The PDK used here is ASAP7 with modified .lib files: the timing, capacitance and power values were changed, while the .lef, .gds and wire RC files are unchanged. All results below are for the modified .lib, and differ from what the original PDK gives.

File: src/rtl/multi_quad_pwm.sv
// N-channel quadrature decoder and edge-aligned PWM engine with a Wishbone classic
// register slave (per channel: POSITION, DUTY, PERIOD, STATUS at adr[7:4]/[3:2]).
module multi_quad_pwm #(
  parameter int NUM_CH     = 4,
  parameter int CNT_WIDTH  = 16,
  parameter int PWM_WIDTH  = 12,
  parameter int RST_PERIOD = 4095
) (
  input  logic              clk,
  input  logic              reset,
  input  logic              wbs_stb_i,
  input  logic              wbs_cyc_i,
  input  logic              wbs_we_i,
  input  logic [3:0]        wbs_sel_i,
  input  logic [31:0]       wbs_adr_i,
  input  logic [31:0]       wbs_dat_i,
  output logic              wbs_ack_o,
  output logic [31:0]       wbs_dat_o,
  input  logic [NUM_CH-1:0] enc_a,
  input  logic [NUM_CH-1:0] enc_b,
  output logic [NUM_CH-1:0] pwm_out
);

  logic [NUM_CH-1:0]    syncA1_q, syncA2_q, syncB1_q, syncB2_q;
  logic [NUM_CH-1:0]    curA_q, curB_q, prevA_q, prevB_q;
  logic [NUM_CH-1:0]    err_q, err_d, pwm_q, pwm_d;
  logic [CNT_WIDTH-1:0] pos_q [NUM_CH];
  logic [CNT_WIDTH-1:0] pos_d [NUM_CH];
  logic [PWM_WIDTH-1:0] dutySh_q [NUM_CH];
  logic [PWM_WIDTH-1:0] dutySh_d [NUM_CH];
  logic [PWM_WIDTH-1:0] periodSh_q [NUM_CH];
  logic [PWM_WIDTH-1:0] periodSh_d [NUM_CH];
  logic [PWM_WIDTH-1:0] dutyAct_q [NUM_CH];
  logic [PWM_WIDTH-1:0] dutyAct_d [NUM_CH];
  logic [PWM_WIDTH-1:0] periodAct_q [NUM_CH];
  logic [PWM_WIDTH-1:0] periodAct_d [NUM_CH];
  logic [PWM_WIDTH-1:0] pwmCnt_q [NUM_CH];
  logic [PWM_WIDTH-1:0] pwmCnt_d [NUM_CH];
  logic                 ack_q, ack_d;
  logic [31:0]          dat_q, dat_d;

  logic        req, hit, wrEn;
  logic [3:0]  chSel;
  logic [1:0]  regSel;
  logic [31:0] rdata, merged;
  logic [3:0]  trans;
  logic        stepUp, stepDn, illegal, wrap;
  logic        unusedAdrBits;

  assign unusedAdrBits = ^wbs_adr_i[1:0];

  function automatic logic [31:0] mergeBytes(input logic [31:0] oldV, input logic [31:0] newV,
                                             input logic [3:0] sel);
    logic [31:0] r;
    for (int b = 0; b < 4; b++) r[8*b +: 8] = sel[b] ? newV[8*b +: 8] : oldV[8*b +: 8];
    return r;
  endfunction

  always_comb begin
    req    = wbs_stb_i & wbs_cyc_i & ~ack_q;
    chSel  = wbs_adr_i[7:4];
    regSel = wbs_adr_i[3:2];
    hit    = (wbs_adr_i[31:8] == 24'd0) && ({1'b0, chSel} < 5'(NUM_CH));
    wrEn   = req & wbs_we_i & hit;
    rdata  = '0;
    for (int i = 0; i < NUM_CH; i++) begin
      if (hit && chSel == 4'(i)) begin
        case (regSel)
          2'd0:    rdata = 32'(signed'(pos_q[i]));
          2'd1:    rdata = 32'(dutySh_q[i]);
          2'd2:    rdata = 32'(periodSh_q[i]);
          default: rdata = {31'd0, err_q[i]};
        endcase
      end
    end
    ack_d = req;
    dat_d = (req && !wbs_we_i) ? rdata : '0;
  end

  // Register writes are ordered after the encoder step so a bus write wins, while an
  // illegal transition is applied after the W1C clear so the error flag survives.
  always_comb begin
    pos_d       = pos_q;
    dutySh_d    = dutySh_q;
    periodSh_d  = periodSh_q;
    dutyAct_d   = dutyAct_q;
    periodAct_d = periodAct_q;
    pwmCnt_d    = pwmCnt_q;
    err_d       = err_q;
    pwm_d       = pwm_q;
    trans       = '0;
    stepUp      = 1'b0;
    stepDn      = 1'b0;
    illegal     = 1'b0;
    wrap        = 1'b0;
    merged      = '0;
    for (int i = 0; i < NUM_CH; i++) begin
      trans   = {prevA_q[i], prevB_q[i], curA_q[i], curB_q[i]};
      stepUp  = (trans == 4'b0010) || (trans == 4'b1011) || (trans == 4'b1101) || (trans == 4'b0100);
      stepDn  = (trans == 4'b1000) || (trans == 4'b1110) || (trans == 4'b0111) || (trans == 4'b0001);
      illegal = (prevA_q[i] != curA_q[i]) && (prevB_q[i] != curB_q[i]);
      if (stepUp)      pos_d[i] = pos_q[i] + CNT_WIDTH'(1);
      else if (stepDn) pos_d[i] = pos_q[i] - CNT_WIDTH'(1);

      if (wrEn && chSel == 4'(i)) begin
        case (regSel)
          2'd0: begin
            merged   = mergeBytes(32'(pos_q[i]), wbs_dat_i, wbs_sel_i);
            pos_d[i] = merged[CNT_WIDTH-1:0];
          end
          2'd1: begin
            merged      = mergeBytes(32'(dutySh_q[i]), wbs_dat_i, wbs_sel_i);
            dutySh_d[i] = merged[PWM_WIDTH-1:0];
          end
          2'd2: begin
            merged        = mergeBytes(32'(periodSh_q[i]), wbs_dat_i, wbs_sel_i);
            periodSh_d[i] = merged[PWM_WIDTH-1:0];
          end
          default: if (wbs_sel_i[0] && wbs_dat_i[0]) err_d[i] = 1'b0;
        endcase
      end
      if (illegal) err_d[i] = 1'b1;

      // Shadow values only reach the comparator at the wrap, so a period never gets cut short.
      wrap = (pwmCnt_q[i] >= periodAct_q[i]);
      if (wrap) begin
        pwmCnt_d[i]    = '0;
        dutyAct_d[i]   = dutySh_q[i];
        periodAct_d[i] = periodSh_q[i];
      end else begin
        pwmCnt_d[i] = pwmCnt_q[i] + PWM_WIDTH'(1);
      end
      pwm_d[i] = (pwmCnt_q[i] < dutyAct_q[i]);
    end
  end

  always_ff @(posedge clk) begin
    if (reset) begin
      syncA1_q <= '0;
      syncA2_q <= '0;
      syncB1_q <= '0;
      syncB2_q <= '0;
      curA_q   <= '0;
      curB_q   <= '0;
      prevA_q  <= '0;
      prevB_q  <= '0;
      err_q    <= '0;
      pwm_q    <= '0;
      ack_q    <= 1'b0;
      dat_q    <= '0;
      for (int i = 0; i < NUM_CH; i++) begin
        pos_q[i]       <= '0;
        dutySh_q[i]    <= '0;
        periodSh_q[i]  <= PWM_WIDTH'(RST_PERIOD);
        dutyAct_q[i]   <= '0;
        periodAct_q[i] <= PWM_WIDTH'(RST_PERIOD);
        pwmCnt_q[i]    <= '0;
      end
    end else begin
      syncA1_q <= enc_a;
      syncA2_q <= syncA1_q;
      syncB1_q <= enc_b;
      syncB2_q <= syncB1_q;
      curA_q   <= syncA2_q;
      curB_q   <= syncB2_q;
      prevA_q  <= curA_q;
      prevB_q  <= curB_q;
      err_q    <= err_d;
      pwm_q    <= pwm_d;
      ack_q    <= ack_d;
      dat_q    <= dat_d;
      for (int i = 0; i < NUM_CH; i++) begin
        pos_q[i]       <= pos_d[i];
        dutySh_q[i]    <= dutySh_d[i];
        periodSh_q[i]  <= periodSh_d[i];
        dutyAct_q[i]   <= dutyAct_d[i];
        periodAct_q[i] <= periodAct_d[i];
        pwmCnt_q[i]    <= pwmCnt_d[i];
      end
    end
  end

  assign wbs_ack_o = ack_q;
  assign wbs_dat_o = dat_q;
  assign pwm_out   = pwm_q;

endmodule

File: config.mk
export PLATFORM = asap7
export DESIGN_NAME = multi_quad_pwm
export DESIGN_NICKNAME = d
export VERILOG_FILES = /design/src/rtl/multi_quad_pwm.sv
export SDC_FILE = /design/constraint.sdc
export NUM_CORES = 1
export LEC_CHECK = 0
export BUFFER_PORTS_ARGS = -buffer_cell BUFx2_ASAP7_75t_R
export CAP_MARGIN = 20
export CORE_ASPECT_RATIO = 0.6
export CORE_MARGIN = 1.5
export CORE_UTILIZATION = 60
export CORNER = TC
export DETAILED_ROUTE_END_ITERATION = 10
export GPL_ROUTABILITY_DRIVEN = 0
export HOLD_SLACK_MARGIN = 12.0
export PLACE_DENSITY_LB_ADDON = 0.15
export SKIP_LAST_GASP = 1
export SLEW_MARGIN = 20
export SYNTH_ARGS = -nofsm -noshare
export SYNTH_HDL_FRONTEND = slang
export SYNTH_SLANG_ARGS = --single-unit
export TC_NLDM_LIB_FILES = /design/modified/asap7sc7p5t_AO_RVT_TT_nldm_211120.lib /design/modified/asap7sc7p5t_INVBUF_RVT_TT_nldm_220122.lib /design/modified/asap7sc7p5t_OA_RVT_TT_nldm_211120.lib /design/modified/asap7sc7p5t_SIMPLE_RVT_TT_nldm_211120.lib /design/modified/asap7sc7p5t_SEQ_RVT_TT_nldm_220123.lib
export TNS_END_PERCENT = 30
File: constraint.sdc
# times in ps, capacitances in fF
create_clock -name clk -period 810 [get_ports clk]
set_clock_uncertainty 5 [all_clocks]
set_input_delay 162 -clock clk [delete_from_list [all_inputs] [get_ports clk]]
set_output_delay 162 -clock clk [all_outputs]
set_load 3 [all_outputs]
File: asap7_excerpts/config.mk
# Excerpt of asap7/config.mk
# A value set with ?= is a default, which the design's own settings replace.
export DONT_USE_CELLS          = *x1p*_ASAP7* *xp*_ASAP7*
export DONT_USE_CELLS          += SDF* ICG*
export MIN_ROUTING_LAYER       ?= M2
export MIN_CLK_ROUTING_LAYER   ?= M4
export MAX_ROUTING_LAYER       ?= M7
File: asap7_excerpts/tech.lef
# Excerpt of asap7/lef/asap7_tech_1x_201209.lef
LAYER M1
  TYPE ROUTING ;
  DIRECTION VERTICAL ;
  PITCH 0.036 ;
  WIDTH 0.018 ;
END M1
LAYER M2
  TYPE ROUTING ;
  DIRECTION HORIZONTAL ;
  WIDTH 0.018 ;
  PITCH 0.045 0.036 ;
END M2
LAYER M3
  TYPE ROUTING ;
  DIRECTION VERTICAL ;
  PITCH 0.036 ;
  WIDTH 0.018 ;
END M3
LAYER M4
  TYPE ROUTING ;
  DIRECTION HORIZONTAL ;
  PITCH 0.048 ;
  WIDTH 0.024 ;
END M4
LAYER M5
  TYPE ROUTING ;
  DIRECTION VERTICAL ;
  PITCH 0.048 ;
  WIDTH 0.024 ;
END M5
LAYER M6
  TYPE ROUTING ;
  DIRECTION HORIZONTAL ;
  PITCH 0.064 ;
  WIDTH 0.032 ;
END M6
LAYER M7
  TYPE ROUTING ;
  DIRECTION VERTICAL ;
  PITCH 0.064 ;
  WIDTH 0.032 ;
  TYPE ROUTING ;
  DIRECTION VERTICAL ;
END M7
# Excerpt of asap7/lef/asap7sc7p5t_28_R_1x_220121a.lef
SITE asap7sc7p5t
  CLASS CORE ;
  SIZE 0.054 BY 0.270 ;
END asap7sc7p5t
File: asap7_excerpts/setRC.tcl
# Excerpt of asap7/setRC.tcl
# kohm/um and fF/um, for estimates until the routed wires are extracted.
set_layer_rc -layer M2 -resistance 4.62311E-02 -capacitance 1.84542E-01
set_layer_rc -layer M3 -resistance 3.63251E-02 -capacitance 1.53955E-01
set_layer_rc -layer M4 -resistance 2.03083E-02 -capacitance 1.89434E-01
set_layer_rc -layer M5 -resistance 1.93005E-02 -capacitance 1.71593E-01
set_layer_rc -layer M6 -resistance 1.18619E-02 -capacitance 1.76146E-01
set_layer_rc -layer M7 -resistance 1.25311E-02 -capacitance 1.47030E-01
set_wire_rc -signal -resistance 3.23151E-02 -capacitance 1.73323E-01
set_wire_rc -clock -resistance 5.13971E-02 -capacitance 1.44549E-01
File: asap7_excerpts/modified/cells.lib
/* modified .lib (not the original values) */
/* An excerpt, not the whole library; the values are the modified ones that the flow read. It holds,
   for a selection of cell families, the type with the most total area after synthesis of the first
   run. It also covers part of the worst setup path after layout of the first run. Some of that
   path's arcs have their delay table, with only the index points near the path's slews and loads.
   The other tables are samples, cut to their first index points. Units and nominal conditions, the
   same in each file, are given once. Other cells, attributes and tables are omitted. */
/* /design/modified/asap7sc7p5t_AO_RVT_TT_nldm_211120.lib (modified) */
library (asap7sc7p5t_AO_RVT_TT_nldm_211120) {
  delay_model : table_lookup;
  capacitive_load_unit (1,ff);
  leakage_power_unit : "1pW";
  time_unit : "1ps";
  voltage_unit : "1V";
  nom_voltage : 0.7;
  lu_table_template (delay_template_7x7_x1) {
    variable_1 : input_net_transition;
    variable_2 : total_output_net_capacitance;
  }
  power_lut_template (power_template_7x7_x1) {
    variable_1 : input_transition_time;
    variable_2 : total_output_net_capacitance;
  }
  cell (AO21x1_ASAP7_75t_R) {
    area : 0.08748;
    leakage_power () {
      value : 173.506;
    }
    pin (Y) {
      direction : output;
      function : "(A1 * A2) + (B)";
      timing () {
        related_pin : "A2";
        timing_sense : positive_unate;
        timing_type : combinational;
        cell_fall (delay_template_7x7_x1) {
          index_1 ("10, 20, 40");
          index_2 ("0.72, 1.44");
          values ( \
            "27.8396, 31.9772", \
            "31.9739, 36.1", \
            "38.7383, 43.0416" \
          );
        }
      }
      internal_power () {
        related_pin : "B";
        when : "(!A1 * !A2)";
        rise_power (power_template_7x7_x1) {
          index_1 ("5, 10");
          index_2 ("0.72, 1.44");
          values ( \
            "0.0707504, 0.0735882", \
            "0.0678384, 0.0705159" \
          );
        }
      }
    }
    pin (A1) {
      direction : input;
      capacitance : 0.722832;
    }
    pin (A2) {
      direction : input;
      capacitance : 0.741026;
    }
    pin (B) {
      direction : input;
      capacitance : 0.741958;
    }
  }
}
/* /design/modified/asap7sc7p5t_INVBUF_RVT_TT_nldm_220122.lib (modified) */
library (asap7sc7p5t_INVBUF_RVT_TT_nldm_211120) {
  lu_table_template (delay_template_7x7_x1) {
    variable_1 : input_net_transition;
    variable_2 : total_output_net_capacitance;
  }
  cell (BUFx2_ASAP7_75t_R) {
    area : 0.0729;
    leakage_power () {
      value : 223.739;
    }
    pin (Y) {
      direction : output;
      function : "A";
      timing () {
        related_pin : "A";
        timing_sense : positive_unate;
        timing_type : combinational;
        cell_fall (delay_template_7x7_x1) {
          index_1 ("5, 10");
          index_2 ("1.44, 2.88, 5.76");
          values ( \
            "15.3293, 17.8597, 22.2278", \
            "16.7281, 19.2765, 23.6451" \
          );
        }
      }
    }
    pin (A) {
      direction : input;
      capacitance : 0.758676;
    }
  }
  cell (INVx1_ASAP7_75t_R) {
    area : 0.04374;
    leakage_power () {
      value : 116.13;
    }
    pin (Y) {
      direction : output;
      function : "!A";
      timing () {
        related_pin : "A";
        timing_sense : negative_unate;
        timing_type : combinational;
        cell_rise (delay_template_7x7_x1) {
          index_1 ("5, 10");
          index_2 ("0.72, 1.44");
          values ( \
            "9.73908, 13.8762", \
            "12.2661, 16.3784" \
          );
        }
      }
    }
    pin (A) {
      direction : input;
      capacitance : 0.619928;
    }
  }
}
/* /design/modified/asap7sc7p5t_OA_RVT_TT_nldm_211120.lib (modified) */
library (asap7sc7p5t_OA_RVT_TT_nldm_211120) {
  lu_table_template (delay_template_7x7_x1) {
    variable_1 : input_net_transition;
    variable_2 : total_output_net_capacitance;
  }
  cell (OA211x2_ASAP7_75t_R) {
    area : 0.11664;
    leakage_power () {
      value : 332.737;
    }
    pin (Y) {
      direction : output;
      function : "(A1 * B * C) + (A2 * B * C)";
      timing () {
        related_pin : "A1";
        timing_sense : positive_unate;
        timing_type : combinational;
        cell_rise (delay_template_7x7_x1) {
          index_1 ("5, 10");
          index_2 ("1.44, 2.88");
          values ( \
            "27.6122, 32.0065", \
            "29.0911, 33.4909" \
          );
        }
      }
    }
    pin (A1) {
      direction : input;
      capacitance : 0.614996;
    }
    pin (A2) {
      direction : input;
      capacitance : 0.651304;
    }
    pin (B) {
      direction : input;
      capacitance : 0.496203;
    }
    pin (C) {
      direction : input;
      capacitance : 0.509612;
    }
  }
}
/* /design/modified/asap7sc7p5t_SIMPLE_RVT_TT_nldm_211120.lib (modified) */
library (asap7sc7p5t_SIMPLE_RVT_TT_nldm_211120) {
  lu_table_template (delay_template_7x7_x1) {
    variable_1 : input_net_transition;
    variable_2 : total_output_net_capacitance;
  }
  power_lut_template (power_template_7x7_x1) {
    variable_1 : input_transition_time;
    variable_2 : total_output_net_capacitance;
  }
  cell (AND2x2_ASAP7_75t_R) {
    area : 0.08748;
    leakage_power () {
      value : 202.211;
    }
    pin (Y) {
      direction : output;
      function : "(A * B)";
      timing () {
        related_pin : "A";
        timing_sense : positive_unate;
        timing_type : combinational;
        cell_rise (delay_template_7x7_x1) {
          index_1 ("5, 10, 20");
          index_2 ("1.44, 2.88, 5.76");
          values ( \
            "19.2292, 22.775, 28.9356", \
            "20.4278, 23.963, 30.1472", \
            "22.7123, 26.2414, 32.4099" \
          );
        }
      }
    }
    pin (A) {
      direction : input;
      capacitance : 0.691156;
    }
    pin (B) {
      direction : input;
      capacitance : 0.75264;
    }
  }
  cell (MAJx2_ASAP7_75t_R) {
    area : 0.13122;
    leakage_power () {
      value : 330.357;
    }
    pin (Y) {
      direction : output;
      function : "(A * B) + (A * C) + (B * C)";
      timing () {
        related_pin : "A";
        timing_sense : positive_unate;
        timing_type : combinational;
        cell_rise (delay_template_7x7_x1) {
          index_1 ("5, 10, 20");
          index_2 ("1.44, 2.88, 5.76");
          values ( \
            "26.3859, 31.068, 39.0178", \
            "28.182, 32.8548, 40.8042", \
            "32.1205, 36.775, 44.7235" \
          );
        }
      }
    }
    pin (A) {
      direction : input;
      capacitance : 0.723118;
    }
    pin (B) {
      direction : input;
      capacitance : 1.36453;
    }
    pin (C) {
      direction : input;
      capacitance : 1.1604;
    }
  }
  cell (NAND2x1_ASAP7_75t_R) {
    area : 0.08748;
    leakage_power () {
      value : 210.754;
    }
    pin (Y) {
      direction : output;
      function : "(!A) + (!B)";
      internal_power () {
        related_pin : "B";
        rise_power (power_template_7x7_x1) {
          index_1 ("5, 10");
          index_2 ("0.72, 1.44, 2.88");
          values ( \
            "0.193895, 0.201608, 0.207855", \
            "0.186267, 0.19231, 0.1993" \
          );
        }
      }
    }
    pin (A) {
      direction : input;
      capacitance : 1.03969;
    }
    pin (B) {
      direction : input;
      capacitance : 1.03985;
    }
  }
  cell (NAND2x2_ASAP7_75t_R) {
    area : 0.1458;
    pin (Y) {
      direction : output;
      function : "(!A) + (!B)";
      timing () {
        related_pin : "A";
        timing_sense : negative_unate;
        timing_type : combinational;
        cell_fall (delay_template_7x7_x1) {
          index_1 ("80, 160, 320");
          index_2 ("5.76, 11.52");
          values ( \
            "25.7049, 36.1605", \
            "32.5373, 46.4107", \
            "39.6974, 58.9114" \
          );
        }
      }
    }
    pin (A) {
      direction : input;
      capacitance : 2.01815;
    }
    pin (B) {
      direction : input;
      capacitance : 2.1415;
    }
  }
  cell (NOR2x1_ASAP7_75t_R) {
    area : 0.08748;
    leakage_power () {
      value : 110.785;
    }
    pin (Y) {
      direction : output;
      function : "(!A * !B)";
    }
    pin (A) {
      direction : input;
      capacitance : 0.981333;
    }
    pin (B) {
      direction : input;
      capacitance : 0.996836;
    }
  }
  cell (NOR2x2_ASAP7_75t_R) {
    area : 0.1458;
    pin (Y) {
      direction : output;
      function : "(!A * !B)";
      timing () {
        related_pin : "A";
        timing_sense : negative_unate;
        timing_type : combinational;
        cell_rise (delay_template_7x7_x1) {
          index_1 ("40, 80, 160");
          index_2 ("5.76, 11.52, 23.04");
          values ( \
            "30.4591, 43.6482, 68.8911", \
            "38.3646, 54.0948, 80.9868", \
            "48.9069, 68.8434, 101.35" \
          );
        }
      }
    }
    pin (A) {
      direction : input;
      capacitance : 1.89217;
    }
    pin (B) {
      direction : input;
      capacitance : 2.00981;
    }
  }
  cell (OR2x2_ASAP7_75t_R) {
    area : 0.08748;
    leakage_power () {
      value : 309.383;
    }
    pin (Y) {
      direction : output;
      function : "(A) + (B)";
      timing () {
        related_pin : "B";
        timing_sense : positive_unate;
        timing_type : combinational;
        cell_fall (delay_template_7x7_x1) {
          index_1 ("40, 80, 160");
          index_2 ("1.44, 2.88");
          values ( \
            "44.2439, 48.8667", \
            "55.4012, 60.2304", \
            "70.6274, 75.86" \
          );
        }
      }
    }
    pin (A) {
      direction : input;
      capacitance : 0.50165;
    }
    pin (B) {
      direction : input;
      capacitance : 0.515556;
    }
  }
  cell (OR3x1_ASAP7_75t_R) {
    area : 0.08748;
    pin (Y) {
      direction : output;
      function : "(A) + (B) + (C)";
      timing () {
        related_pin : "B";
        timing_sense : positive_unate;
        timing_type : combinational;
        cell_fall (delay_template_7x7_x1) {
          index_1 ("40, 80");
          index_2 ("5.76, 11.52, 23.04");
          values ( \
            "73.6664, 99.1006, 148.9", \
            "83.5696, 109.322, 159.177" \
          );
        }
      }
    }
    pin (A) {
      direction : input;
      capacitance : 0.585594;
    }
    pin (B) {
      direction : input;
      capacitance : 0.547531;
    }
    pin (C) {
      direction : input;
      capacitance : 0.547815;
    }
  }
  cell (OR4x1_ASAP7_75t_R) {
    area : 0.10206;
    pin (Y) {
      direction : output;
      function : "(A) + (B) + (C) + (D)";
      timing () {
        related_pin : "D";
        timing_sense : positive_unate;
        timing_type : combinational;
        cell_fall (delay_template_7x7_x1) {
          index_1 ("5, 10, 20");
          index_2 ("0.72, 1.44, 2.88, 5.76, 11.52");
          values ( \
            "48.7764, 54.1906, 62.9671, 77.6616, 103.885", \
            "50.1205, 55.5179, 64.2931, 78.9927, 105.202", \
            "52.6002, 58.0254, 66.7996, 81.4899, 107.703" \
          );
        }
      }
    }
    pin (A) {
      direction : input;
      capacitance : 0.590213;
    }
    pin (B) {
      direction : input;
      capacitance : 0.546336;
    }
    pin (C) {
      direction : input;
      capacitance : 0.542299;
    }
    pin (D) {
      direction : input;
      capacitance : 0.56156;
    }
  }
  cell (XNOR2x2_ASAP7_75t_R) {
    area : 0.16038;
    leakage_power () {
      value : 411.574;
    }
    pin (Y) {
      direction : output;
      function : "(A * B) + (!A * !B)";
      timing () {
        related_pin : "A";
        timing_sense : positive_unate;
        timing_type : combinational;
        when : "B";
        cell_rise (delay_template_7x7_x1) {
          index_1 ("5, 10, 20");
          index_2 ("1.44, 2.88, 5.76");
          values ( \
            "27.7067, 32.3826, 40.4126", \
            "29.1675, 33.8428, 41.8744", \
            "32.012, 36.6718, 44.6735" \
          );
        }
      }
    }
    pin (A) {
      direction : input;
      capacitance : 1.12828;
    }
    pin (B) {
      direction : input;
      capacitance : 1.0908;
    }
  }
}
/* /design/modified/asap7sc7p5t_SEQ_RVT_TT_nldm_220123.lib (modified) */
library (asap7sc7p5t_SEQ_RVT_TT_nldm_220123) {
  lu_table_template (delay_template_7x7) {
    variable_1 : input_net_transition;
    variable_2 : total_output_net_capacitance;
  }
  power_lut_template (passive_power_template_7x1) {
    variable_1 : input_transition_time;
  }
  cell (DFFHQNx1_ASAP7_75t_R) {
    area : 0.2916;
    leakage_power () {
      value : 578.937;
    }
    pin (QN) {
      direction : output;
      function : "IQN";
      timing () {
        related_pin : "CLK";
        timing_sense : non_unate;
        timing_type : rising_edge;
        cell_rise (delay_template_7x7) {
          index_1 ("5, 10, 20");
          index_2 ("0.72, 1.44, 2.88");
          values ( \
            "45.9479, 50.7233, 58.501", \
            "47.6391, 52.4199, 60.1992", \
            "50.8322, 55.6144, 63.3929" \
          );
        }
      }
    }
    pin (CLK) {
      direction : input;
      capacitance : 0.583925;
      internal_power () {
        when : "(!D * !QN)";
        fall_power (passive_power_template_7x1) {
          index_1 ("5, 10, 20");
          values ( \
            "0.573837, 0.570405, 0.564506" \
          );
        }
      }
    }
    pin (D) {
      direction : input;
      capacitance : 0.687351;
    }
    ff (IQN,IQNN) {
      clocked_on : "CLK";
      next_state : "!D";
    }
  }
}
Results with the modified .lib:
Word-level counts from Yosys, hierarchy flattened
Index checks and enable logic that the tools add are counted.
W data, S select, Z words.
{"block": "totals", "word_cells": 248, "output_inout_bits": 37, "input_bits": 81, "regBits": 377}
{"block": "classes", "addsub": 12, "muxes": 36, "bitwise_logic": 6, "magnitude_cmp": 9, "reduce_logical": 77, "eq_ne": 57}
{"operator": "$pmux W32 S3", "n": 4}
{"operator": "$mux W16", "n": 16}
{"operator": "$mux W32", "n": 4}
{"operator": "$add A16 B1 Y16 const B", "n": 4}
{"operator": "$eq A4 B4 Y1 const B", "n": 16}
{"operator": "$sub A16 B1 Y16 const B", "n": 4}
{"operator": "$reduce_and A3 Y1", "n": 20}
{"operator": "$add A12 B1 Y12 const B", "n": 4}
{"operator": "$ge A12 B12 Y1", "n": 4}
{"operator": "$lt A12 B12 Y1", "n": 4}
{"operator": "$eq A4 B3 Y1 const B", "n": 8}
{"operator": "$eq A4 B2 Y1 const B", "n": 6}
{"operator": "$logic_not A24 Y1", "n": 1}
{"operator": "$logic_or A1 B1 Y1", "n": 24}
{"operator": "$ne A3 B3 Y1 const B", "n": 8}
{"operator": "$eq A4 B1 Y1 const B", "n": 5}
{"operator": "$mux W8", "n": 2}
{"operator": "$reduce_bool A2 Y1", "n": 8}
{"operator": "$logic_and A1 B1 Y1", "n": 15}
{"operator": "$mux W1", "n": 10}
{"operator": "$reduce_or A2 Y1", "n": 5}
{"operator": "$ne A1 B1 Y1", "n": 8}
{"operator": "$ne A2 B1 Y1 const B", "n": 4}
{"operator": "$and A1 B1 Y1", "n": 4}
{"operator": "8 further kinds", "n": 9}

Longest topological paths before layout
Gate-level depths: netlist of the first run.
{"block": "depth", "depth_word": 8, "mapped_depth": 11, "mapped_depth_nobuf": 7}

Worst setup path after synthesis of the first run
No wires, ideal clock.
{"block": "synth_path", "kind": "input-to-reg", "from": "input wbs_adr_i[17]", "to": "register dutySh_q[31] (netlist name)", "t_arrival_ps": 495.5, "setup_time_ps": 19.9, "required_time_ps": 785.1, "cell_stages": 11, "slack_ps": 289.6, "path_cell_list": "OR4x1 OR4x1 BUFx3 NOR2x2 NAND2x2 BUFx3 OR4x1 BUFx2 BUFx3 NAND2x1 OA211x2"}
{"block": "synth_between", "elab_chain_len": 5}
{"item": "start: declaration", "line_no": "15", "rtl": "input logic [31:0] wbs_adr_i,"}
{"item": "$logic_not A24 Y1", "line_no": "63", "rtl": "hit = (wbs_adr_i[31:8] == 24'd0) && ({1'b0, chSel} < 5'(NUM_CH));"}
{"item": "$logic_and A1 B1 Y1", "line_no": "63"}
{"item": "$and A1 B1 Y1", "line_no": "64", "rtl": "wrEn = req & wbs_we_i & hit;"}
{"item": "$logic_and A1 B1 Y1", "line_no": "105", "rtl": "if (wrEn && chSel == 4'(i)) begin"}
{"item": "$reduce_and A3 Y1 (no line)"}
{"item": "end signal: indexed assignment", "line_no": "174", "rtl": "dutySh_q[i] <= dutySh_d[i];"}
{"item": "end: declaration", "line_no": "29", "rtl": "logic [PWM_WIDTH-1:0] dutySh_q [NUM_CH];"}
Every way passes these cells.
A chain may end at the register's enable or synchronous reset.

Worst setup path after layout of the first run
{"block": "layout_path", "from": "input wbs_adr_i[17]", "to": "register periodSh_q[25] (netlist name)"}
{"block": "layout_between", "elab_chain_len": 5}
{"item": "$logic_not A24 Y1", "line_no": "63"}
{"item": "$logic_and A1 B1 Y1", "line_no": "63"}
{"item": "$and A1 B1 Y1", "line_no": "64"}
{"item": "$logic_and A1 B1 Y1", "line_no": "105"}
{"item": "$reduce_and A3 Y1 (no line)"}
{"item": "end signal: indexed assignment", "line_no": "154", "rtl": "periodSh_q[i] <= PWM_WIDTH'(RST_PERIOD);"}
{"item": "end signal: indexed assignment", "line_no": "175", "rtl": "periodSh_q[i] <= periodSh_d[i];"}
{"item": "end: declaration", "line_no": "31", "rtl": "logic [PWM_WIDTH-1:0] periodSh_q [NUM_CH];"}
Every way passes these cells.

Use of the excerpt's cells after synthesis of the first run
{"lib_cell": "DFFHQNx1", "n": 361, "total_area_um2": 105.268}
{"lib_cell": "AO21x1", "n": 200, "total_area_um2": 17.496}
{"lib_cell": "NAND2x1", "n": 178, "total_area_um2": 15.571}
{"lib_cell": "OA211x2", "n": 126, "total_area_um2": 14.697}
{"lib_cell": "BUFx2", "n": 163, "total_area_um2": 11.883}
{"lib_cell": "AND2x2", "n": 131, "total_area_um2": 11.460}
{"lib_cell": "OR2x2", "n": 99, "total_area_um2": 8.661}
{"lib_cell": "NOR2x1", "n": 93, "total_area_um2": 8.136}
{"lib_cell": "INVx1", "n": 176, "total_area_um2": 7.698}
{"lib_cell": "OR3x1", "n": 69, "total_area_um2": 6.036}
{"lib_cell": "XNOR2x2", "n": 34, "total_area_um2": 5.453}
{"lib_cell": "OR4x1", "n": 31, "total_area_um2": 3.164}
{"lib_cell": "MAJx2", "n": 23, "total_area_um2": 3.018}
{"lib_cell": "NAND2x2", "n": 3, "total_area_um2": 0.437}
{"lib_cell": "NOR2x2", "n": 1, "total_area_um2": 0.146}
{"lib_cell": "other types (29)", "n": 667, "total_area_um2": 78.980}
{"lib_cell": "all cells", "n": 2355, "total_area_um2": 298.103}

Slew, load and delay along the final worst setup path of the first run
Loads are pin plus wire capacitance. Wire resistance can move a delay away from a plain table lookup.
{"block": "layout_launch", "kind": "input-to-reg", "port_arrival_ps": 162.0}
{"lib_cell": "BUFx2", "arc": "A->Y", "edges": "fall->fall", "input_wire_delay_ps": 0.1, "in_slew_ps": 0.2, "output_load_fF": 0.63, "arc_delay_ps": 12.6, "out_arrival_ps": 174.6}
{"lib_cell": "OR4x1", "arc": "D->Y", "edges": "fall->fall", "input_wire_delay_ps": 0.0, "in_slew_ps": 5.7, "output_load_fF": 0.67, "arc_delay_ps": 48.6, "out_arrival_ps": 223.3}
{"lib_cell": "OR4x1", "arc": "D->Y", "edges": "fall->fall", "input_wire_delay_ps": 0.1, "in_slew_ps": 17.8, "output_load_fF": 11.00, "arc_delay_ps": 102.0, "out_arrival_ps": 325.3}
{"lib_cell": "NOR2x2", "arc": "A->Y", "edges": "fall->rise", "input_wire_delay_ps": 4.3, "in_slew_ps": 118.1, "output_load_fF": 17.12, "arc_delay_ps": 72.6, "out_arrival_ps": 402.1}
{"lib_cell": "NAND2x2", "arc": "A->Y", "edges": "rise->fall", "input_wire_delay_ps": 5.6, "in_slew_ps": 117.9, "output_load_fF": 11.46, "arc_delay_ps": 39.9, "out_arrival_ps": 447.6}
{"lib_cell": "OR3x1", "arc": "B->Y", "edges": "fall->fall", "input_wire_delay_ps": 1.3, "in_slew_ps": 55.1, "output_load_fF": 14.71, "arc_delay_ps": 115.5, "out_arrival_ps": 564.3}
{"lib_cell": "OR2x2", "arc": "B->Y", "edges": "fall->fall", "input_wire_delay_ps": 2.5, "in_slew_ps": 148.8, "output_load_fF": 0.92, "arc_delay_ps": 66.6, "out_arrival_ps": 633.5}
{"lib_cell": "AO21x1", "arc": "A2->Y", "edges": "fall->fall", "input_wire_delay_ps": 0.1, "in_slew_ps": 18.9, "output_load_fF": 0.92, "arc_delay_ps": 32.6, "out_arrival_ps": 666.2}
{"block": "layout_path_end", "t_arrival_ps": 666.2, "required_time_ps": 873.1, "slack_ps": 206.9}

Results with the modified .lib:
==> results by group, run 1 <==
Status
  • Status: completed

Logic synthesis
  • Yosys top cell by area: DFFHQNx1
  • Dominant cells by area after synthesis: DFFHQNx1 35%, AO21x1 5.9%, NAND2x1 5.2%
  • Async SR Flop Fraction: 0%
  • Avg Inst Size Synth: 0.127 sq um
  • Synth Cell Area: 298 sq um
  • Gate Count Post-Synth: 2355
  • Syn nets: 2436
  • Post-synthesis compound-gate area fraction: 28.4%
  • Post-synthesis xor/xnor area fraction: 3.02%
  • Post-synthesis simple-gate area fraction: 25.2%
  • Combinational family with the most area after synthesis: compound AO/OA/AOI/OAI gates
  • Top-area cell type share of the netlist area: 35.3%
  • Yosys reg bits: 361
  • Syn. warnings: 1
  • Netlist cell types: 44
  • Adder-cell share of the synthesized area: 1.01%
  • Seq/Total Area, Yosys: 35.3%
  • Synth Flop Type: DFFHQNx1

Die
  • Chip Height: 20.3 um
  • Starting Density: 61.0%
  • Core Area: 489 sq um
  • Die area: 644 sq um
  • Number of I/O pins: 118
  • Die width: 31.8 um
  • FP Rows: 63

Clock tree
  • Clock-pin slew on the worst setup and hold paths: 20 ps
  • Hold-fix buffers at CTS: 0
  • Worst skew pair latency: 82 ps
  • CTS root buf: BUFx8
  • Setup Buffers After CTS: 0
  • H-tree depth: 1
  • CTS tree: built
  • Post_cts resized: 0
  • Total CTS buffers: 16
  • Sink Count: 361
  • Clk buf depth: 3

STA
  • Worst-Margin Slew: 272 ps
  • Fin crit share: 74.5%
  • Minimum clock period: 603 ps
  • RSZ-0062 raised after global routing: no
  • Fin Hold WS: 41.4 ps
  • F_max: 1660 MHz
  • Pins Over Slew Limit: 0
  • Fin. Hold Viols: 0
  • Setup TNS: 0 ps
  • Relative slew slack: 14.9%
  • Final setup violation count: 0

Power and ir drop
  • Leak: 0.594 uW
  • Design Power: 985 uW
  • Max IR drop VDD: 0.00194 V
  • PwrDens: 3240 nW/um^2

Worst setup path
  • Worst Path Arrival: 666 ps
  • Worst Setup SP: wbs_adr_i[17]
  • Crit end category: flop
  • Worst path max stage delay: 115 ps
  • Critical path cell sequence: BUFx2, OR4x1, OR4x1, NOR2x2, NAND2x2, OR3x1, OR2x2, AO21x1
  • CP max FO: 17
  • R2r startpoint: pwmCnt_q[7]
  • CP most frequent cell: OR4x1
  • Crit-path slowest cell: OR3x1
  • Startpoint types: input pin
  • WP data required: 873 ps
  • Crit Path Class: input pin to flop

Worst hold path
  • Min-delay src: syncB1_q[0]
  • Worst hold path type: flop to flop

Global routing
  • Grt M2 use: 33.2%
  • Pin count of the biggest net entering global routing: 101
  • Grt M3 use: 23.5%
  • Aggregate global routing overflow: 0
  • M4 global-route usage: 5.07%
  • Most used routing layer: M2
  • Number of global-route vias before repair: 19.3k
  • Total track usage: 13.1%
  • First-pass GRT wire length: 10.9 mm

Place
  • PortBufs: 97
  • Hpwl dp: 5.20 mm

Route
  • WL M3: 3.15 mm
  • Initial DRC count: 823
  • Vias post-DR: 22.7k
  • Routed WL: 7.26 mm
  • DRC: 0
  • Wire length on M4: 1.09 mm
  • Routed Antenna Nets: 0
  • Wl on M2: 2.78 mm
  • Vias/cell: 9.16
  • Pre-Repair DR Iteration Count: 4
  • Wirelength per Cell: 2.93 um

Finish
  • Layout cell share with drive strength beyond 1: 31.9%
  • Antenna cells: 0
  • Synth-to-Final Area Change: 2.13%
  • Most frequent cells in the layout: 361 x DFFHQNx1, 199 x AO21x1, 178 x NAND2x1
  • Final Net Count: 2395
  • Commonest non-fill, non-tap cell in the layout: DFFHQNx1
  • Fillers: 2508

Job
  • Max-cap viol count: 0
## synth_stat cells (4+ instances only)
cell type and instances:
NOR3x1 10, NAND2x1 178, AND3x1 94, XOR2x2 20, AND5x1 12, AND2x2 131, OAI22x1 38, OA21x2 123
OAI21x1 38, AO22x1 33, AND4x1 69, OR4x1 31, AO221x1 9, MAJx2 23, AOI22x1 9, OA211x2 126
OR2x2 99, XNOR2x2 34, AO21x1 200, AO32x1 57, AOI21x1 50, INVx1 176, BUFx6f 4, BUFx2 163
DFFHQNx1 361, OA22x2 9, AO21x2 4, OA222x2 6, OR5x1 20, OR3x2 4, AO222x2 9, AOI211x1 32
OR3x1 69, BUFx3 8, NOR2x1 93
## cell type report
| cell class | instances | area, sq um | area share, % |
|---|---|---|---|
| Sequential cell | 361 | 105 | 34.6 |
| Tap cell | 158 | 4.61 | 1.51 |
| Clock buffer | 17 | 5.02 | 1.65 |
| Timing Repair Buffer | 116 | 9.03 | 2.96 |
| Clock inverter | 10 | 0.802 | 0.263 |
| Multi-Input combinational cell | 1642 | 172 | 56.5 |
| Inverter | 177 | 7.81 | 2.57 |
## sequential cells by signal, indices dropped and copies added, names as in the netlist, 16 cells and up
signal and flops:
dutyAct_q 48, pos_q 64, dutySh_q 48, pwmCnt_q 48
periodSh_q 48, periodAct_q 48, wbs_dat_o 16
## logic make-up (layout without fill, tap and decap cells)
| kind of cell | after synthesis | count (layout) |
|---|---|---|
| xor+xnor | 56 | 56 |
| compound gates | 746 | 746 |
| buf+inv | 352 | 320 |
| fa+ha+maj | 23 | 23 |
| flops | 361 | 361 |
| simple gates | 817 | 817 |
## worst paths after layout
| path | endpoint | slack (ps) | depth (start not counted) |
|---|---|---|---|
| min | syncB2_q[0] | 41 | 1 |
| max reg2reg | dutyAct_q[10] | 256 | 7 |
| max | periodSh_q[25] | 207 | 8 |
| min reg2reg | syncB2_q[0] | 41 | 1 |
## per-layer routing
metal | up-vias | share of wire [%]
M4 | 225 | 15
M1 | 8309 | -
M5 | 0 | 3.3
M3 | 1884 | 43
M2 | 12299 | 38
M7 | - | 0
M6 | 0 | 0
## worst max-delay path: cells and delay by family
kind | cells | cell delay, ps
compound gates | 1 | 33
buf+inv | 1 | 13
simple gates | 6 | 445
## stage by stage
step | std cells | utilization, % | worst slack [ps] | cell area (sq um)
global route | 2481 | 62.3 | 199 | 304
CTS | 2479 | 62.3 | 221 | 304
detailed placement | 2452 | 61.1 | 142 | 298
global placement | 2452 | 61.1 | 148 | 298
finish | 2481 | 62.3 | 207 | 304
floorplan | 2355 | - | 290 | 298
## power by group
group          internal [uW]  switching, uW  total [uW]
Sequential               539           21.6         561
Combinational           40.0           68.2         109
Clock                    102            214         316
(Power assumes the default switching activity.)
==> run 2, diff against run 1 <==
ABC_AREA = 1   (was not set)
CORE_UTILIZATION = 57   (was 60)
clock period = 540 ps   (was 810 ps; I/O delays follow)
Results with the modified .lib:
==> run 2 against run 1 <==
Net effect: first-iteration DRC count is 49% lower; largest power group unchanged; critical endpoint is now periodAct_q[46]; via count rose by 3.9%; worst setup slack lost 160 ps; sequential share of layout area down 5.3 points; clock-buffer cell count is the same; final cell count rose by 25%; sequential power increased by 50%; register-to-register slack worse by 210 ps; global-route usage down 1.4 points; critical path depth grew 1.
==> results by group, run 2 <==
Status
  • Status: completed (unchanged)

Route
  • Routed Antenna Nets: 0 (unchanged)
  • Pre-Repair DR Iteration Count: 6 (was 4)
  • Wirelength per Cell: 2.47 um (was 2.93 um)
  • DRC: 0 (unchanged)
  • Initial DRC count: 423 (was 823)
  • Vias/cell: 7.63 (was 9.16)
  • Routed WL: 7.64 mm (was 7.26 mm)
  • Vias post-DR: 23.6k (was 22.7k)

STA
  • Relative slew slack: 37.3% (was 14.9%)
  • Worst-Margin Slew: 201 ps (was 272 ps)
  • Setup TNS: 0 ps (unchanged)
  • Fin crit share: 91.2%
  • Pins Over Slew Limit: 0 (unchanged)
  • F_max: 2030 MHz
  • Minimum clock period: 493 ps
  • Fin. Hold Viols: 0 (unchanged)
  • Final setup violation count: 0 (unchanged)
  • RSZ-0062 raised after global routing: no (unchanged)

Global routing
  • Total track usage: 11.7% (was 13.1%)
  • Aggregate global routing overflow: 0 (unchanged)
  • Number of global-route vias before repair: 20.9k (was 19.3k)
  • Pin count of the biggest net entering global routing: 87 (was 101)
  • First-pass GRT wire length: 11.5 mm (was 10.9 mm)

Logic synthesis
  • Async SR Flop Fraction: 0% (unchanged)
  • Yosys top cell by area: DFFHQNx1 (unchanged)
  • Commonest cells post-synth: 443 x NAND2x1, 388 x INVx1, 361 x DFFHQNx1, 304 x NOR2x1, 248 x OAI21x1 (was 361 x DFFHQNx1, 200 x AO21x1, 178 x NAND2x1, 176 x INVx1, 163 x BUFx2)
  • Synth Cell Area: 346 sq um (was 298 sq um)
  • Combinational family with the most area after synthesis: simple AND/OR/NAND/NOR gates (was compound AO/OA/AOI/OAI gates)
  • Yosys reg bits: 361 (unchanged)
  • Adder-cell share of the synthesized area: 0.871% (was 1.01%)
  • Seq/Total Area, Yosys: 30.4% (was 35.3%)
  • Post-synthesis simple-gate area fraction: 36.0% (was 25.2%)
  • Top-count cell post-synth: NAND2x1 (was DFFHQNx1)
  • Top-area cell type share of the netlist area: 30.4% (was 35.3%)
  • Avg Inst Size Synth: 0.120 sq um (was 0.127 sq um)
  • Post-synthesis compound-gate area fraction: 19.9% (was 28.4%)
  • Netlist cell types: 38 (was 44)
  • Post-synthesis xor/xnor area fraction: 4.77% (was 3.02%)
  • Synth Flop Type: DFFHQNx1 (unchanged)
  • Gate Count Post-Synth: 2876 (was 2355)
  • Dominant cells by area after synthesis: DFFHQNx1 30%, NAND2x1 11%, OAI21x1 8.4% (was DFFHQNx1 35%, AO21x1 5.9%, NAND2x1 5.2%)
  • Syn nets: 2957 (was 2436)
  • Syn. warnings: 1 (unchanged)

Finish
  • Fillers: 3105 (was 2508)
  • Util after Layout: 59.9% (was 62.3%)
  • Seq. cell area: 105 sq um (unchanged)
  • Final Net Count: 2988 (was 2395)
  • Non-filler instance count after layout: 3093 (was 2481)
  • Commonest non-fill, non-tap cell in the layout: NAND2x1 (was DFFHQNx1)
  • Biggest register: pos_q (unchanged)
  • Synth-to-Final Area Change: 3.99% (was 2.13%)
  • Most frequent cells in the layout: 443 x NAND2x1, 389 x INVx1, 361 x DFFHQNx1 (was 361 x DFFHQNx1, 199 x AO21x1, 178 x NAND2x1)
  • Fin area: 360 sq um (was 304 sq um)
  • Layout cell share with drive strength beyond 1: 22.4% (was 31.9%)
  • Number of flip-flops under the largest register name: 64 (unchanged)
  • Area of the multi-input gates: 213 sq um (was 172 sq um)
  • Antenna cells: 0 (unchanged)

Clock tree
  • Total CTS buffers: 17 (was 16)
  • Clock-pin slew on the worst setup and hold paths: 22 ps (was 20 ps)
  • Worst skew pair latency: 82 ps (about the same)
  • Setup Buffers After CTS: 0 (unchanged)
  • Post_cts resized: 0 (unchanged)
  • Sink Count: 361 (unchanged)
  • Clk buf depth: 3 (unchanged)
  • CTS root buf: BUFx8 (unchanged)
  • Hold-fix buffers at CTS: 0 (unchanged)
  • CTS tree: built (unchanged)
  • H-tree depth: 1 (unchanged)

Die
  • Chip Height: 22.1 um (was 20.3 um)
  • Number of I/O pins: 118 (unchanged)
  • Core Area: 601 sq um (was 489 sq um)
  • Die width: 34.8 um (was 31.8 um)
  • Die area: 769 sq um (was 644 sq um)
  • FP Rows: 70 (was 63)
  • Starting Density: 57.6% (was 61.0%)

Worst setup path
  • End of the worst register-to-register path: periodAct_q[46] (was dutyAct_q[10])
  • Cell count of the worst reg-to-reg path: 9 (was 7)
  • Worst Path Arrival: 558 ps (was 666 ps)
  • Worst path bufs/invs: 2 (was 1)
  • Critical path cell sequence: INVx1, AO22x1, NOR2x1, AND3x1, NAND3x1, NAND2x1, INVx1, NAND2x1, NAND3x1 (was BUFx2, OR4x1, OR4x1, NOR2x2, NAND2x2, OR3x1, OR2x2, AO21x1)
  • Startpoint types: flop (was input pin)
  • Crit-path slowest cell: INVx1 (was OR3x1)
  • R2r startpoint: pwmCnt_q[41] (was pwmCnt_q[7])
  • WP data required: 605 ps (was 873 ps)
  • Worst path max stage delay: 115 ps (about the same)
  • Crit Path Class: flop to flop (was input pin to flop)
  • CP max FO: 12 (was 17)
  • Top delay family on crit path: buffers and inverters (was simple AND/OR/NAND/NOR gates)
  • Register-to-register setup slack: 47 ps (was 256 ps)
  • Crit end category: flop (unchanged)

Power and ir drop
  • Max IR drop VDD: 0.00295 V (was 0.00194 V)
  • Leak: 0.688 uW (was 0.594 uW)
  • Design Power: 1600 uW (was 985 uW)
  • PwrDens: 4430 nW/um^2 (was 3240 nW/um^2)

Place
  • Dpl cell area: 352 sq um (was 298 sq um)
  • PortBufs: 97 (unchanged)
  • Placed insts: 3062 (was 2452)
  • Hpwl dp: 5.97 mm (was 5.20 mm)

Worst hold path
  • Min-delay src: enc_a[0] (was syncB1_q[0])
  • WHS Endpoint: syncA1_q[0] (was syncB2_q[0])
  • WHS Path Cells: 2 (was 1)
  • Worst hold path type: input pin to flop (was flop to flop)

Job
  • Max-cap viol count: 0 (unchanged)
run 2: cell count changes in the layout (fill, tap and decap cells not counted), moves of 51 or more:
| cell | before | now |
|---|---|---|
| AND4x1 | 69 | 11 |
| AO21x1 | 199 | 70 |
| AO32x1 | 57 | 0 |
| INVx1 | 175 | 389 |
| NAND2x1 | 178 | 443 |
| NAND3x1 | 2 | 144 |
| NOR2x1 | 93 | 304 |
| OA211x2 | 126 | 1 |
| OAI21x1 | 38 | 248 |
| OR2x2 | 99 | 8 |
| XOR2x2 | 20 | 71 |
run 2: cell families (layout without fill, tap and decap cells):
family                     after synthesis  count (layout)
xor gates and xnor gates               103             103
DFF                                    361             361
buffers and inverters                  523             564
and+or+nand+nor                       1264            1264
AOI/OAI and AO/OA                      602             602
adders and majority gates               23              23
run 2: power by group:
group | switching (uW) | internal (uW)
combinational | 175 | 85.1
clock | 339 | 157
sequential | 28.7 | 811
run 2: routing by layer:
layer	vias to the layer above	share of wire [%]	routed length (um)	track usage, %
M7	-	0	0	0
M6	0	0.013	1	0
M5	4	1.5	113	1.20
M4	122	13	1020	3.63
M3	1466	43	3270	21.0
M2	12792	42	3240	31.2
M1	9211	-	-	-
run 2: metrics by stage:
stage	hold WS [ps]	worst slack, ps
finish	36.6	47.4
detailed placement	45.5	26.6
CTS	32.8	48.3
global route	32.0	30.5
floorplan	45.0	102
global placement	45.1	28.0
run 2: cell type report:
class | count | area share (%)
multi-input combinational | 1992 | 59.2
timing repair buffer | 144 | 3.47
tap | 176 | 1.42
sequential | 361 | 29.2
clock inverter | 12 | 0.538
inverter | 391 | 4.77
clock buffer | 17 | 1.39
run 2: worst max-delay path by stage:
stage,slack (ps),cells after the start,start,endpoint
4_1_cts,48,9,pwmCnt_q[41],periodAct_q[36]
3_5_place_dp,27,13,wbs_adr_i[6],pos_q[50]
6_report,47,9,pwmCnt_q[41],periodAct_q[46]
5_1_grt,31,10,pwmCnt_q[41],periodAct_q[36]
2_1_floorplan,102,11,wbs_adr_i[6],pos_q[46]
3_3_place_gp,28,13,wbs_adr_i[6],pos_q[49]
==> run 3, diff against run 2 <==
BUFFER_PORTS_ARGS = not set   (was -buffer_cell BUFx2_ASAP7_75t_R)
CORE_UTILIZATION = 58   (was 57)
DONT_BUFFER_PORTS = 1   (was not set)
Results with the modified .lib:
==> run 3 against run 2 <==
Net effect: routed wire length fell by 0.67%; register-to-register slack improved by 9.9 ps; utilization fell by 0.12 points; worst hold slack got worse by 15 ps; critical path depth did not move; final cell count fell by 3.6%; clock-buffer cell count did not move; first-iteration DRC count fell by 5.4%; total power fell by 2.1%; combinational power fell by 9.6%; cell area fell by 2.6%; largest cell class unchanged.
==> results by group, run 3 (synthesis results as in run 2) <==
Status
  • Status: completed (unchanged)

Global routing
  • Aggregate global routing overflow: 0 (unchanged)
  • Total track usage: 11.8% (was 11.7%)
  • First-pass GRT wire length: 11.5 mm (about the same)
  • Pin count of the biggest net entering global routing: 92 (was 87)
  • Number of global-route vias before repair: 20.8k (was 20.9k)

Clock tree
  • Sink Count: 361 (unchanged)
  • Post_cts resized: 0 (unchanged)
  • CTS root buf: BUFx8 (unchanged)
  • Clk buf depth: 3 (unchanged)
  • Hold-fix buffers at CTS: 0 (unchanged)
  • Worst skew pair latency: 86 ps (was 82 ps)
  • Setup Buffers After CTS: 0 (unchanged)
  • Total CTS buffers: 17 (unchanged)
  • H-tree depth: 1 (unchanged)
  • CTS tree: built (unchanged)
  • Clock-pin slew on the worst setup and hold paths: 20 ps (was 22 ps)

Die
  • Die width: 34.5 um (was 34.8 um)
  • Core Area: 587 sq um (was 601 sq um)
  • Starting Density: 59.1% (was 57.6%)
  • Chip Height: 21.9 um (was 22.1 um)
  • Number of I/O pins: 118 (unchanged)
  • Die area: 758 sq um (was 769 sq um)
  • FP Rows: 69 (was 70)

Route
  • Routed Antenna Nets: 0 (unchanged)
  • Wirelength per Cell: 2.55 um (was 2.47 um)
  • Pre-Repair DR Iteration Count: 4 (was 6)
  • Vias/cell: 7.80 (was 7.63)
  • Routed WL: 7.59 mm (was 7.64 mm)
  • Vias post-DR: 23.2k (was 23.6k)
  • DRC: 0 (unchanged)
  • Initial DRC count: 400 (was 423)

Power and ir drop
  • PwrDens: 4460 nW/um^2 (was 4430 nW/um^2)
  • Clock network power share: 31.2% (was 31.1%)
  • Max IR drop VDD: 0.00254 V (was 0.00295 V)
  • Int Power: 1050 uW (about the same)
  • Switching Fraction: 33.1% (was 34.0%)
  • Design Power: 1560 uW (was 1600 uW)
  • Leak: 0.668 uW (was 0.688 uW)
  • Switching pwr: 517 uW (was 542 uW)
  • Sequential Power Share: 53.8% (was 52.6%)
  • Combinational Power Share: 15.0% (was 16.3%)

Worst setup path
  • Startpoint types: flop (unchanged)
  • Critical path cell sequence: INVx1, AO22x1, NOR2x1, AND3x1, NAND3x1, NAND2x1, INVx1, NAND2x1, NAND3x1 (unchanged)
  • Cell count of the worst reg-to-reg path: 9 (unchanged)
  • R2r startpoint: pwmCnt_q[41] (unchanged)
  • Crit Path Class: flop to flop (unchanged)
  • Worst Path Arrival: 549 ps (was 558 ps)
  • WP data required: 606 ps (was 605 ps)
  • Worst path max stage delay: 113 ps (was 115 ps)
  • Worst Setup SP: pwmCnt_q[41] (unchanged)
  • Crit-path slowest cell: INVx1 (unchanged)
  • CP max FO: 12 (unchanged)
  • Crit end category: flop (unchanged)

Worst hold path
  • Worst hold path type: input pin to flop (unchanged)
  • WHS Path Cells: 1 (was 2)
  • Min-delay src: enc_a[3] (was enc_a[0])

STA
  • Relative slew slack: 27.7% (was 37.3%)
  • Fin crit share: 89.4% (was 91.2%)
  • Worst-Margin Slew: 231 ps (was 201 ps)
  • Setup TNS: 0 ps (unchanged)
  • Minimum clock period: 483 ps (was 493 ps)
  • Pins Over Slew Limit: 0 (unchanged)
  • F_max: 2070 MHz (was 2030 MHz)
  • PnR worst setup slack: 57.3 ps (was 47.4 ps)
  • Fin. Hold Viols: 0 (unchanged)
  • RSZ-0062 raised after global routing: no (unchanged)
  • Final setup violation count: 0 (unchanged)

Place
  • PortBufs: 0 (was 97)
  • Hpwl dp: 5.87 mm (was 5.97 mm)
  • Pre-CTS setup slack: 39.5 ps (was 26.6 ps)

Finish
  • Fillers: 2976 (was 3105)
  • Synth-to-Final Area Change: 1.25% (was 3.99%)
  • Biggest register: pos_q (unchanged)
  • Util after Layout: 59.8% (was 59.9%)
  • Layout cell share with drive strength beyond 1: 19.4% (was 22.4%)
  • Number of flip-flops under the largest register name: 64 (unchanged)
  • Commonest non-fill, non-tap cell in the layout: NAND2x1 (unchanged)
  • Final Net Count: 2880 (was 2988)
  • Most frequent cells in the layout: 443 x NAND2x1, 387 x INVx1, 361 x DFFHQNx1 (was 443 x NAND2x1, 389 x INVx1, 361 x DFFHQNx1)
  • Antenna cells: 0 (unchanged)

Job
  • Max-cap viol count: 0 (unchanged)
run 3: cell count changes in the layout (fill, tap and decap cells not counted), sizes merged:
| cell | previous run | this run |
|---|---|---|
| BUF | 161 | 53 |
| CKINVDC | 4 | 2 |
| INV | 399 | 400 |
run 3: path summary, 6_finish.rpt:
| check | to | slack [ps] |
|---|---|---|
| max | periodAct_q[47] | 57 |
| max reg2reg | periodAct_q[47] | 57 |
| min | syncA1_q[3] | 21 |
| min reg2reg | syncA2_q[2] | 42 |
run 3: per-stage QoR:
step | instance area [sq um] | hold slack [ps] | cells
2_1_floorplan | 346 | 45.0 | 2876
3_3_place_gp | 344 | 45.1 | 2953
3_5_place_dp | 344 | 45.8 | 2953
6_report | 351 | 21.3 | 2981
4_1_cts | 351 | 17.3 | 2981
5_1_grt | 351 | 16.0 | 2981
run 3: critical path: cells and delay by family, from the launching register on:
kind / cells / cell delay (ps)
buffers and inverters: 2 / 164
and+or+nand+nor: 6 / 159
DFF: 1 / 77
AOI/OAI and AO/OA: 1 / 66
run 3: routing by layer:
metal | global-route usage (%) | part of all wire (%) | vias to the layer above | wire, um
M3 | 21.0 | 43 | 1420 | 3240
M1 | - | - | 8994 | -
M2 | 31.7 | 42 | 12697 | 3210
M6 | 0 | 0.066 | 0 | 5
M4 | 3.63 | 13 | 123 | 1010
M5 | 1.21 | 1.6 | 4 | 125
M7 | 0 | 0 | - | 0
run 3: power groups by stage:
stage / combinational (uW) / clock, uW / sequential, uW
after global placement: 229 / 0 / 871
after floorplan: 224 / 0 / 864
after global routing: 244 / 512 / 840
after CTS: 233 / 490 / 843
final: 235 / 487 / 840
after detailed placement: 232 / 0 / 871
run 3: area by class of cell:
class | count | area (sq um) | area share, %
clock inverters | 11 | 1.46 | 0.416
clock buffers | 17 | 5.02 | 1.43
repair buffers | 36 | 3.56 | 1.01
well taps | 173 | 5.04 | 1.44
flip-flops and latches | 361 | 105 | 30.0
multi-input cells | 1992 | 213 | 60.8
inverters | 391 | 17.2 | 4.91
